File: src/rtl/intersection_phase_scheduler.sv
// Highway/country intersection phase scheduler with a latched pedestrian request.
// Moore FSM: lights decode the registered state; dwell times come from one in-state timer.
module intersection_phase_scheduler #(
    parameter int CNT_W     = 4,
    parameter int MIN_GREEN = 8,
    parameter int Y2R_DELAY = 3,
    parameter int R2G_DELAY = 2,
    parameter int MAX_CR    = 10,
    parameter int WALK_TIME = 6
) (
    input  logic       clk,
    input  logic       clear,
    input  logic       x,
    input  logic       ped_req,
    output logic [1:0] highway_road,
    output logic [1:0] country_road,
    output logic       walk,
    output logic       ped_pending,
    output logic [2:0] phase
);

    localparam logic [1:0] RED    = 2'd0;
    localparam logic [1:0] YELLOW = 2'd1;
    localparam logic [1:0] GREEN  = 2'd2;

    // A state with dwell D is left on the edge where timer == D-1.
    localparam logic [CNT_W-1:0] MIN_GREEN_LAST = CNT_W'(MIN_GREEN - 1);
    localparam logic [CNT_W-1:0] Y2R_LAST       = CNT_W'(Y2R_DELAY - 1);
    localparam logic [CNT_W-1:0] R2G_LAST       = CNT_W'(R2G_DELAY - 1);
    localparam logic [CNT_W-1:0] MAX_CR_LAST    = CNT_W'(MAX_CR - 1);
    localparam logic [CNT_W-1:0] WALK_LAST      = CNT_W'(WALK_TIME - 1);

    typedef enum logic [2:0] {
        HW_GREEN  = 3'd0,
        HW_YELLOW = 3'd1,
        ALL_RED   = 3'd2,
        CR_GREEN  = 3'd3,
        CR_YELLOW = 3'd4,
        PED_WALK  = 3'd5
    } state_t;

    state_t           state_q, state_d;
    logic [CNT_W-1:0] timer_q, timer_d;
    logic             from_hw_q, from_hw_d;
    logic             ped_pending_q, ped_pending_d;

    always_ff @(posedge clk) begin
        if (clear) begin
            state_q       <= HW_GREEN;
            timer_q       <= '0;
            from_hw_q     <= 1'b0;
            ped_pending_q <= 1'b0;
        end else begin
            state_q       <= state_d;
            timer_q       <= timer_d;
            from_hw_q     <= from_hw_d;
            ped_pending_q <= ped_pending_d;
        end
    end

    always_comb begin
        state_d   = state_q;
        from_hw_d = from_hw_q;
        case (state_q)
            HW_GREEN: begin
                if (timer_q >= MIN_GREEN_LAST && (x || ped_pending_q))
                    state_d = HW_YELLOW;
            end
            HW_YELLOW: begin
                if (timer_q == Y2R_LAST) begin
                    state_d   = ALL_RED;
                    from_hw_d = 1'b1;
                end
            end
            ALL_RED: begin
                // Pedestrian wins over the country car; after a country green the highway returns.
                if (timer_q == R2G_LAST) begin
                    if (!from_hw_q)
                        state_d = HW_GREEN;
                    else if (ped_pending_q)
                        state_d = PED_WALK;
                    else if (x)
                        state_d = CR_GREEN;
                    else
                        state_d = HW_GREEN;
                end
            end
            CR_GREEN: begin
                if (!x || timer_q == MAX_CR_LAST)
                    state_d = CR_YELLOW;
            end
            CR_YELLOW: begin
                if (timer_q == Y2R_LAST) begin
                    state_d   = ALL_RED;
                    from_hw_d = 1'b0;
                end
            end
            PED_WALK: begin
                if (timer_q == WALK_LAST)
                    state_d = ALL_RED;
            end
            default: begin
                state_d   = HW_GREEN;
                from_hw_d = 1'b0;
            end
        endcase

        if (state_d != state_q)
            timer_d = '0;
        else if (&timer_q)
            timer_d = timer_q;
        else
            timer_d = timer_q + 1'b1;

        // Presses during the walk, or on the edge entering it, are dropped.
        if (state_q == PED_WALK || state_d == PED_WALK)
            ped_pending_d = 1'b0;
        else
            ped_pending_d = ped_pending_q | ped_req;
    end

    always_comb begin
        highway_road = RED;
        country_road = RED;
        walk         = 1'b0;
        case (state_q)
            HW_GREEN:  highway_road = GREEN;
            HW_YELLOW: highway_road = YELLOW;
            CR_GREEN:  country_road = GREEN;
            CR_YELLOW: country_road = YELLOW;
            PED_WALK:  walk         = 1'b1;
            default:   ;
        endcase
    end

    assign ped_pending = ped_pending_q;
    assign phase       = state_q;

endmodule
File: config.mk
export PLATFORM = asap7
export DESIGN_NAME = intersection_phase_scheduler
export DESIGN_NICKNAME = d
export VERILOG_FILES = /design/src/rtl/intersection_phase_scheduler.sv
export SDC_FILE = /design/constraint.sdc
export NUM_CORES = 1
export LEC_CHECK = 0
export BUFFER_PORTS_ARGS = -buffer_cell BUFx2_ASAP7_75t_R
export CAP_MARGIN = 20
export CORE_MARGIN = 1.2
export CORE_UTILIZATION = 40
export CORNER = BC
export DETAILED_ROUTE_END_ITERATION = 8
export PLACE_DENSITY = 0.65
export SLEW_MARGIN = 20
export SYNTH_ARGS = -nofsm -noshare
export SYNTH_HDL_FRONTEND = slang
export SYNTH_SLANG_ARGS = --single-unit
File: constraint.sdc
# times in ps, capacitances in fF
create_clock -name clk -period 220 [get_ports clk]
set_input_delay 0 -clock clk [delete_from_list [all_inputs] [get_ports clk]]
set_output_delay 0 -clock clk [all_outputs]
set_load 2 [all_outputs]
==> impl_table.tex, run 1 <==
\begin{tabular}{lr}
\hline
Metric & Value \\
\hline
\multicolumn{2}{l}{\textbf{Clock network}} \\
CTS clk-pin slew, worst paths & 14 ps \\
Clock latency on the worst-skew pair & 29 ps \\
H-tree depth reported by CTS & 1 \\
Clock sink total & 9 \\
Clock buffer count from CTS & 3 \\
TritonCTS clock tree & built \\
Post-CTS Repair Setup Buffers & 0 \\
Root cell of the clock tree & BUFx2\_ASAP7\_75t\_R \\
Maximum root-to-sink buffer count & 2 \\
\multicolumn{2}{l}{\textbf{STA}} \\
Setup clock skew after layout & 1.74 ps \\
Slew HR & 79.7\% \\
Final worst slack & 28.2 ps \\
Final number of max-transition violations & 0 \\
Total negative slack & 0 ps \\
Final worst path period share & 87.2\% \\
Number of failing setup endpoints in the final timing report & 0 \\
Slew at the pin closest to its max-slew limit & 65.1 ps \\
Clock period minus final worst setup slack & 192 ps \\
Fmax & 5210 MHz \\
Number of failing hold endpoints at the final stage & 0 \\
Setup repair after global routing missed its margin & false \\
\multicolumn{2}{l}{\textbf{Pwr}} \\
Leak & 0.00820 uW \\
Switching power share of the total & 28.4\% \\
Relative contribution of the clock network to total power & 33.4\% \\
Power density over the cells & 11,300 nW/um\^{}2 \\
Share of power burned in registers & 49.7\% \\
Design internal power & 101 uW \\
Worst voltage drop across the vdd grid & 4.05 mV \\
Proportion of power drawn by combinational gates & 16.9\% \\
Psw & 40.1 uW \\
\multicolumn{2}{l}{\textbf{Detailed routing}} \\
Average detailed-routed wire length per instance & 1.54 um \\
Drt via density & 6.24 \\
DRC violation count after routing & 0 \\
Final ANT Viol Nets & 0 \\
Post-detailed-routing wire length & 213 um \\
Iter 0 DRT Violations & 9 \\
Number of optimization iterations in the first detailed-route pass & 2 \\
Routed vias & 861 \\
\multicolumn{2}{l}{\textbf{GRT}} \\
Grt ovf & 0 \\
Largest net degree at the start of global routing & 11 \\
Combined global-route utilization of all metal layers & 4.74\% \\
Wire length of the first global-routing pass & 352 um \\
Via count of the first global-routing pass & 790 \\
\multicolumn{2}{l}{\textbf{Critical path}} \\
Cell Chain, Critical Path & OR2x4 -> OR5x1 -> AO21x1 -> OA31x2 -> AND4x2 \\
Worst Path Max Fanout & 9 \\
Critical path data required time & 246 ps \\
Delay of the slowest cell on the worst path & 59 ps \\
Logic depth of the worst register-to-register path & 5 \\
Library cell contributing the largest single delay on the critical path & DFFHQNx1\_ASAP7\_75t\_R \\
Register-to-register setup slack & 28 ps \\
Critical R2R Launch & phase[0] \\
Type of origin of the critical path & flop \\
Data arrival time at the worst-slack endpoint & 218 ps \\
Endpoint kind of the worst setup timing path & flop \\
Crit path buf inv count & 0 \\
Dominant delay contributor by cell family on the critical path & simple AND/OR/NAND/NOR gates \\
CP Depth & 5 \\
Reg-to-reg critical path endpoint & timer\_q[3] \\
CP Class & flop to flop \\
\multicolumn{2}{l}{\textbf{Synthesis}} \\
Synth warnings & 1 \\
Flop and latch count out of synthesis & 9 \\
Number of distinct library cells after synthesis & 33 \\
Synthesized instance count & 88 \\
Part of the Yosys area used for sequential elements & 24.6\% \\
Synthesized cell area & 10.7 sq um \\
Main flop type after synthesis & DFFHQNx1\_ASAP7\_75t\_R \\
Fraction of registers with async set or reset after synthesis & 0\% \\
Syn avg cell area & 0.121 sq um \\
Mapped Nets & 92 \\
\multicolumn{2}{l}{\textbf{Hold path}} \\
Hold\_sp & clear \\
Worst Hold Depth & 4 \\
Endpoint with the worst hold slack & phase[1] \\
Tightest Hold Check Type & input port to flop \\
\multicolumn{2}{l}{\textbf{Final layout}} \\
Fraction of final layout cells with drive strength greater than 1 & 47.1\% \\
Final net count & 107 \\
Area Overhead vs Synth & 17.6\% \\
Area of all placed cells without fillers & 12.6 sq um \\
Final antenna diode count & 0 \\
\multicolumn{2}{l}{\textbf{Placed design}} \\
Dpl hpwl & 166 um \\
Pre-CTS setup slack & 26.9 ps \\
Routability congestion estimate from global placement & 0.498 \\
Placed cell areas & 12.1 sq um \\
Buffers added on ports & 12 \\
\multicolumn{2}{l}{\textbf{Die}} \\
Die area & 57.2 sq um \\
Initial core utilization & 43.3\% \\
Overall die width & 7.57 um \\
Floorplan die height & 7.57 um \\
Number of standard-cell rows in the floorplan & 18 \\
Placeable Area & 24.7 sq um \\
Top Ports & 13 \\
\multicolumn{2}{l}{\textbf{Outcome}} \\
Result of the run & finished, final reports clean \\
\multicolumn{2}{l}{\textbf{Flow run}} \\
Maximum Capacitance Violations & 0 \\
\hline
\end{tabular}
-- synth_stat cells, drive strengths merged (2+ instances only) --
master,instances,area [sq um]
OA21,5,0.510
OR3,5,0.452
INV,13,0.729
OR2,2,0.204
BUF,6,0.656
OA211,2,0.233
AND2,2,0.175
OR4,5,0.539
AOI21,2,0.233
NAND2,5,0.437
AO21,5,0.437
AND5,2,0.233
OA31,3,0.656
AND3,7,0.758
NOR2,4,0.350
AND4,4,0.467
DFFHQN,9,2.62
-- logic make-up (layout without fill, tap and decap cells) --
group | Yosys count | count (layout) | share of synthesized area (%)
and+or+nand+nor | 38 | 38 | 36.5
AOI/OAI and AO/OA | 21 | 21 | 24.5
buffers and inverters | 19 | 33 | 13.0
DFF | 9 | 9 | 24.6
xor gates and xnor gates | 1 | 1 | 1.50
-- state kept, by name, summed over array words and instances (netlist names) --
name,flops
timer_q,4
phase,3
from_hw_q,1
ped_pending,1
-- layout make-up --
type	instances	area (sq um)
well taps	36	1.05
multi-input cells	60	6.66
inverters	13	0.729
repair buffers	16	1.20
flip-flops and latches	9	2.62
fillers	145	12.1
clock buffers	4	0.292
-- placed cells by master (no fill, tap or decap), types with 2 or more instances in the layout --
master                 n
AND2x2_ASAP7_75t_R     2
AND3x1_ASAP7_75t_R     4
AND3x2_ASAP7_75t_R     2
AND4x2_ASAP7_75t_R     4
AND5x1_ASAP7_75t_R     2
AO21x1_ASAP7_75t_R     5
AOI21x1_ASAP7_75t_R    2
BUFx2_ASAP7_75t_R     18
BUFx3_ASAP7_75t_R      2
DFFHQNx1_ASAP7_75t_R   9
INVx1_ASAP7_75t_R     10
NAND2x1_ASAP7_75t_R    5
NOR2x1_ASAP7_75t_R     4
OA211x2_ASAP7_75t_R    2
OA21x2_ASAP7_75t_R     5
OA31x2_ASAP7_75t_R     3
OR3x1_ASAP7_75t_R      4
OR4x1_ASAP7_75t_R      3
OR4x2_ASAP7_75t_R      2
-- per-layer routing --
metal | wire length, um | track usage (%) | vias up
M7 | 0 | 0 | -
M6 | 0 | 0 | 0
M5 | 12 | 2.33 | 0
M4 | 18 | 2.06 | 14
M3 | 97 | 8.81 | 55
M2 | 84 | 10.1 | 450
M1 | - | - | 342
-- tightest hold or removal path, cell delays in order --
cell and delay [ps]:
BUFx2_ASAP7_75t_R 10, BUFx2_ASAP7_75t_R 12, BUFx2_ASAP7_75t_R 15, AOI21x1_ASAP7_75t_R 7
-- what timing repair did --
action | 4_1_cts | 5_1_grt
hold buffers | 2 | 0
hold endpoints to repair | 3 | 0
gates resized for setup | 0 | 0
-- metrics by stage --
| stage | utilization [%] | hold WS, ps | power [uW] | instances |
|---|---|---|---|---|
| after CTS | 50.9 | 3.47 | 141 | 138 |
| after global routing | 50.9 | 3.90 | 146 | 138 |
| after floorplan | - | -5.27 | 90.7 | 88 |
| after detailed placement | 49.1 | 13.1 | 95.2 | 132 |
| final | 50.9 | 3.54 | 141 | 138 |
| after global placement | 49.1 | 12.8 | 95.1 | 132 |
-- power by group through the flow --
stage / combinational, uW / sequential (uW) / clock, uW
finish: 23.9 / 70.3 / 47.2
global route: 24.9 / 70.6 / 50.2
CTS: 23.8 / 70.3 / 47.3
detailed placement: 23.1 / 72.2 / 0
global placement: 22.9 / 72.2 / 0
floorplan: 20.9 / 69.8 / 0
-- worst max-delay path by stage --
stage             start    endpoint  slack (ps)
3_3_place_gp   phase[1]  timer_q[1]          27
3_5_place_dp   phase[1]  timer_q[1]          27
4_1_cts        phase[0]  timer_q[3]          30
6_report       phase[0]  timer_q[3]          28
5_1_grt        phase[1]  timer_q[3]          26
2_1_floorplan  phase[2]  timer_q[3]          39
No activity file was read; power rests on OpenSTA's default activity.
==> inputs of run 2 (changes only) <==
clock period = 240 ps   (was 220 ps; I/O delays follow)
==> impl_table.tex, run 2 (synthesis results as in run 1) <==
\begin{tabular}{lr}
\hline
Metric & Value \\
\hline
\multicolumn{2}{l}{\textbf{Detailed routing}} \\
Average detailed-routed wire length per instance & 1.56 um (+0.99\%) \\
Final ANT Viol Nets & 0 (unchanged) \\
Routed vias & 830 (-3.6\%) \\
M4 wirelength from detailed routing & 13 um (-28\%) \\
M3 wire length & 109 um (+12\%) \\
Post-detailed-routing wire length & 212 um (-0.47\%) \\
Uppermost signal routing layer after detailed routing & M5 \\
Iter 0 DRT Violations & 23 (+14) \\
Post-route M2 wirelength & 81 um (-3.6\%) \\
DRC violation count after routing & 0 (unchanged) \\
Number of optimization iterations in the first detailed-route pass & 3 (+1) \\
Drt via density & 6.10 (-2.2\%) \\
\multicolumn{2}{l}{\textbf{Clock network}} \\
Count of cells resized by post-cts repair & 0 (unchanged) \\
Root cell of the clock tree & BUFx2\_ASAP7\_75t\_R \\
Maximum root-to-sink buffer count & 2 (unchanged) \\
Clock latency on the worst-skew pair & 29 ps (about the same) \\
Clock sink total & 9 (unchanged) \\
CTS clk-pin slew, worst paths & 13 ps (about the same) \\
Clock buffer count from CTS & 3 (unchanged) \\
TritonCTS clock tree & built \\
H-tree depth reported by CTS & 1 (unchanged) \\
\multicolumn{2}{l}{\textbf{Pwr}} \\
Leak & 0.00789 uW (-3.8\%) \\
Psw & 35.5 uW (-12\%) \\
Post-route total power & 128 uW (-9.3\%) \\
Relative contribution of the clock network to total power & 32.7\% (-0.7 points) \\
Proportion of power drawn by combinational gates & 17.0\% (about the same) \\
Power density over the cells & 10,400 nW/um\^{}2 (-8.0\%) \\
Share of power burned in registers & 50.3\% (+0.6 points) \\
Worst voltage drop across the vdd grid & 4.87 mV (+20\%) \\
Design internal power & 92.8 uW (-8.4\%) \\
Switching power share of the total & 27.7\% (-0.72 points) \\
\multicolumn{2}{l}{\textbf{Critical path}} \\
CP Class & flop to flop \\
Startpoint of the worst setup timing path & phase[2] \\
Cell Chain, Critical Path & OR2x4 -> OR5x1 -> AO21x1 -> OA31x2 -> AND4x2 \\
Endpoint kind of the worst setup timing path & flop \\
Critical R2R Launch & phase[2] \\
Data arrival time at the worst-slack endpoint & 224 ps (+6 ps) \\
Type of origin of the critical path & flop \\
Register-to-register setup slack & 38 ps (+9 ps) \\
Delay of the slowest cell on the worst path & 71 ps (+11 ps) \\
Library cell contributing the largest single delay on the critical path & DFFHQNx1\_ASAP7\_75t\_R \\
Critical path data required time & 261 ps (+16 ps) \\
Worst Path Max Fanout & 9 (unchanged) \\
\multicolumn{2}{l}{\textbf{STA}} \\
Slew at the pin closest to its max-slew limit & 83.2 ps (+18.1 ps) \\
Number of failing setup endpoints in the final timing report & 0 (unchanged) \\
Fmax & 4940 MHz (-5.2\%) \\
Total negative slack & 0 ps (unchanged) \\
Number of failing hold endpoints at the final stage & 0 (unchanged) \\
Setup clock skew after layout & 1.56 ps (-0.181 ps) \\
Final worst path period share & 84.3\% (-2.9 points) \\
Setup repair after global routing missed its margin & false \\
Clock period minus final worst setup slack & 202 ps (+10.6 ps) \\
Final number of max-transition violations & 0 (unchanged) \\
Slew HR & 74.0\% (-5.7 points) \\
\multicolumn{2}{l}{\textbf{Die}} \\
Overall die width & 7.57 um (unchanged) \\
Number of standard-cell rows in the floorplan & 18 (unchanged) \\
Placeable Area & 24.7 sq um (unchanged) \\
Top Ports & 13 (unchanged) \\
Die area & 57.2 sq um (unchanged) \\
Floorplan die height & 7.57 um (unchanged) \\
Initial core utilization & 43.3\% (unchanged) \\
\multicolumn{2}{l}{\textbf{Hold path}} \\
Hold\_sp & clear \\
Tightest Hold Check Type & input port to flop \\
\multicolumn{2}{l}{\textbf{Final layout}} \\
Fraction of final layout cells with drive strength greater than 1 & 46.0\% (-1.1 points) \\
Flip-flop count of the largest register after layout & 4 (unchanged) \\
Final net count & 105 (-1.9\%) \\
Largest register by flop count & timer\_q \\
Final antenna diode count & 0 (unchanged) \\
Area of all placed cells without fillers & 12.4 sq um (-1.4\%) \\
Highest-count cells in the layout ignoring fill and taps & BUFx2\_ASAP7\_75t\_R (18), INVx1\_ASAP7\_75t\_R (10), DFFHQNx1\_ASAP7\_75t\_R (9) \\
Final core area utilization & 50.2\% (-0.71 points) \\
Area Overhead vs Synth & 16.0\% \\
Leading cell type in the layout, fill and taps excluded & BUFx2\_ASAP7\_75t\_R \\
\multicolumn{2}{l}{\textbf{Placed design}} \\
Routability congestion estimate from global placement & 0.501 (+0.66\%) \\
Dpl hpwl & 172 um (+3.2\%) \\
Placed cell areas & 11.9 sq um (-1.4\%) \\
Buffers added on ports & 12 (unchanged) \\
\multicolumn{2}{l}{\textbf{Outcome}} \\
Result of the run & finished, final reports clean \\
\multicolumn{2}{l}{\textbf{GRT}} \\
Combined global-route utilization of all metal layers & 4.81\% (+0.071 points) \\
Grt ovf & 0 (unchanged) \\
Via count of the first global-routing pass & 796 (+0.76\%) \\
Largest net degree at the start of global routing & 11 (unchanged) \\
Wire length of the first global-routing pass & 360 um (+2.3\%) \\
\multicolumn{2}{l}{\textbf{Flow run}} \\
Maximum Capacitance Violations & 0 (unchanged) \\
\hline
\end{tabular}
run 2: cell count changes in the layout (fill, tap and decap cells not counted):
| cell | change |
|---|---|
| BUFx3_ASAP7_75t_R | -2 |
run 2: metrics by stage:
step           std cells  worst slack [ps]  hold WS, ps
2_1_floorplan         88              58.6        -5.27
3_3_place_gp         130              35.5         12.4
3_5_place_dp         130              34.5         12.8
4_1_cts              136              39.4         3.76
5_1_grt              136              32.2         5.03
6_report             136              37.7         4.03
run 2: layout make-up:
class,count,area [sq um]
tap,36,1.05
clock buffer,4,0.292
fill,145,12.3
multi-input combinational,60,6.66
inverter,13,0.729
sequential,9,2.62
timing repair buffer,14,1.02
run 2: worst paths after layout:
kind                                   end  cells after the start
worst min-delay path              phase[1]                      4
worst min register to register   from_hw_q                      3
worst max register to register  timer_q[1]                      5
worst max-delay path            timer_q[1]                      5
run 2: worst max-delay path, delay by kind of cell (launching register included):
family / cells / cell delay (ps)
compound gates: 2 / 44
flops: 1 / 71
simple gates: 3 / 78
run 2: metal layers:
metal | vias up | track usage, %
M4 | 11 | 2.14
M3 | 35 | 9.79
M1 | 338 | -
M5 | 0 | 1.46
M7 | - | 0
M2 | 446 | 9.98
M6 | 0 | 0
run 2: timing repair:
action,in CTS,in global routing
hold buffers,2,0
setup buffers,0,0
hold endpoints to repair,3,0
run 2: power groups by stage:
| stage | registers [uW] | clock network [uW] | logic (uW) |
|---|---|---|---|
| floorplan | 64.0 | 0 | 19.2 |
| global placement | 66.1 | 0 | 20.9 |
| detailed placement | 66.2 | 0 | 21.0 |
| CTS | 64.4 | 42.3 | 21.8 |
| global route | 64.8 | 44.1 | 23.1 |
| finish | 64.5 | 42.0 | 21.8 |
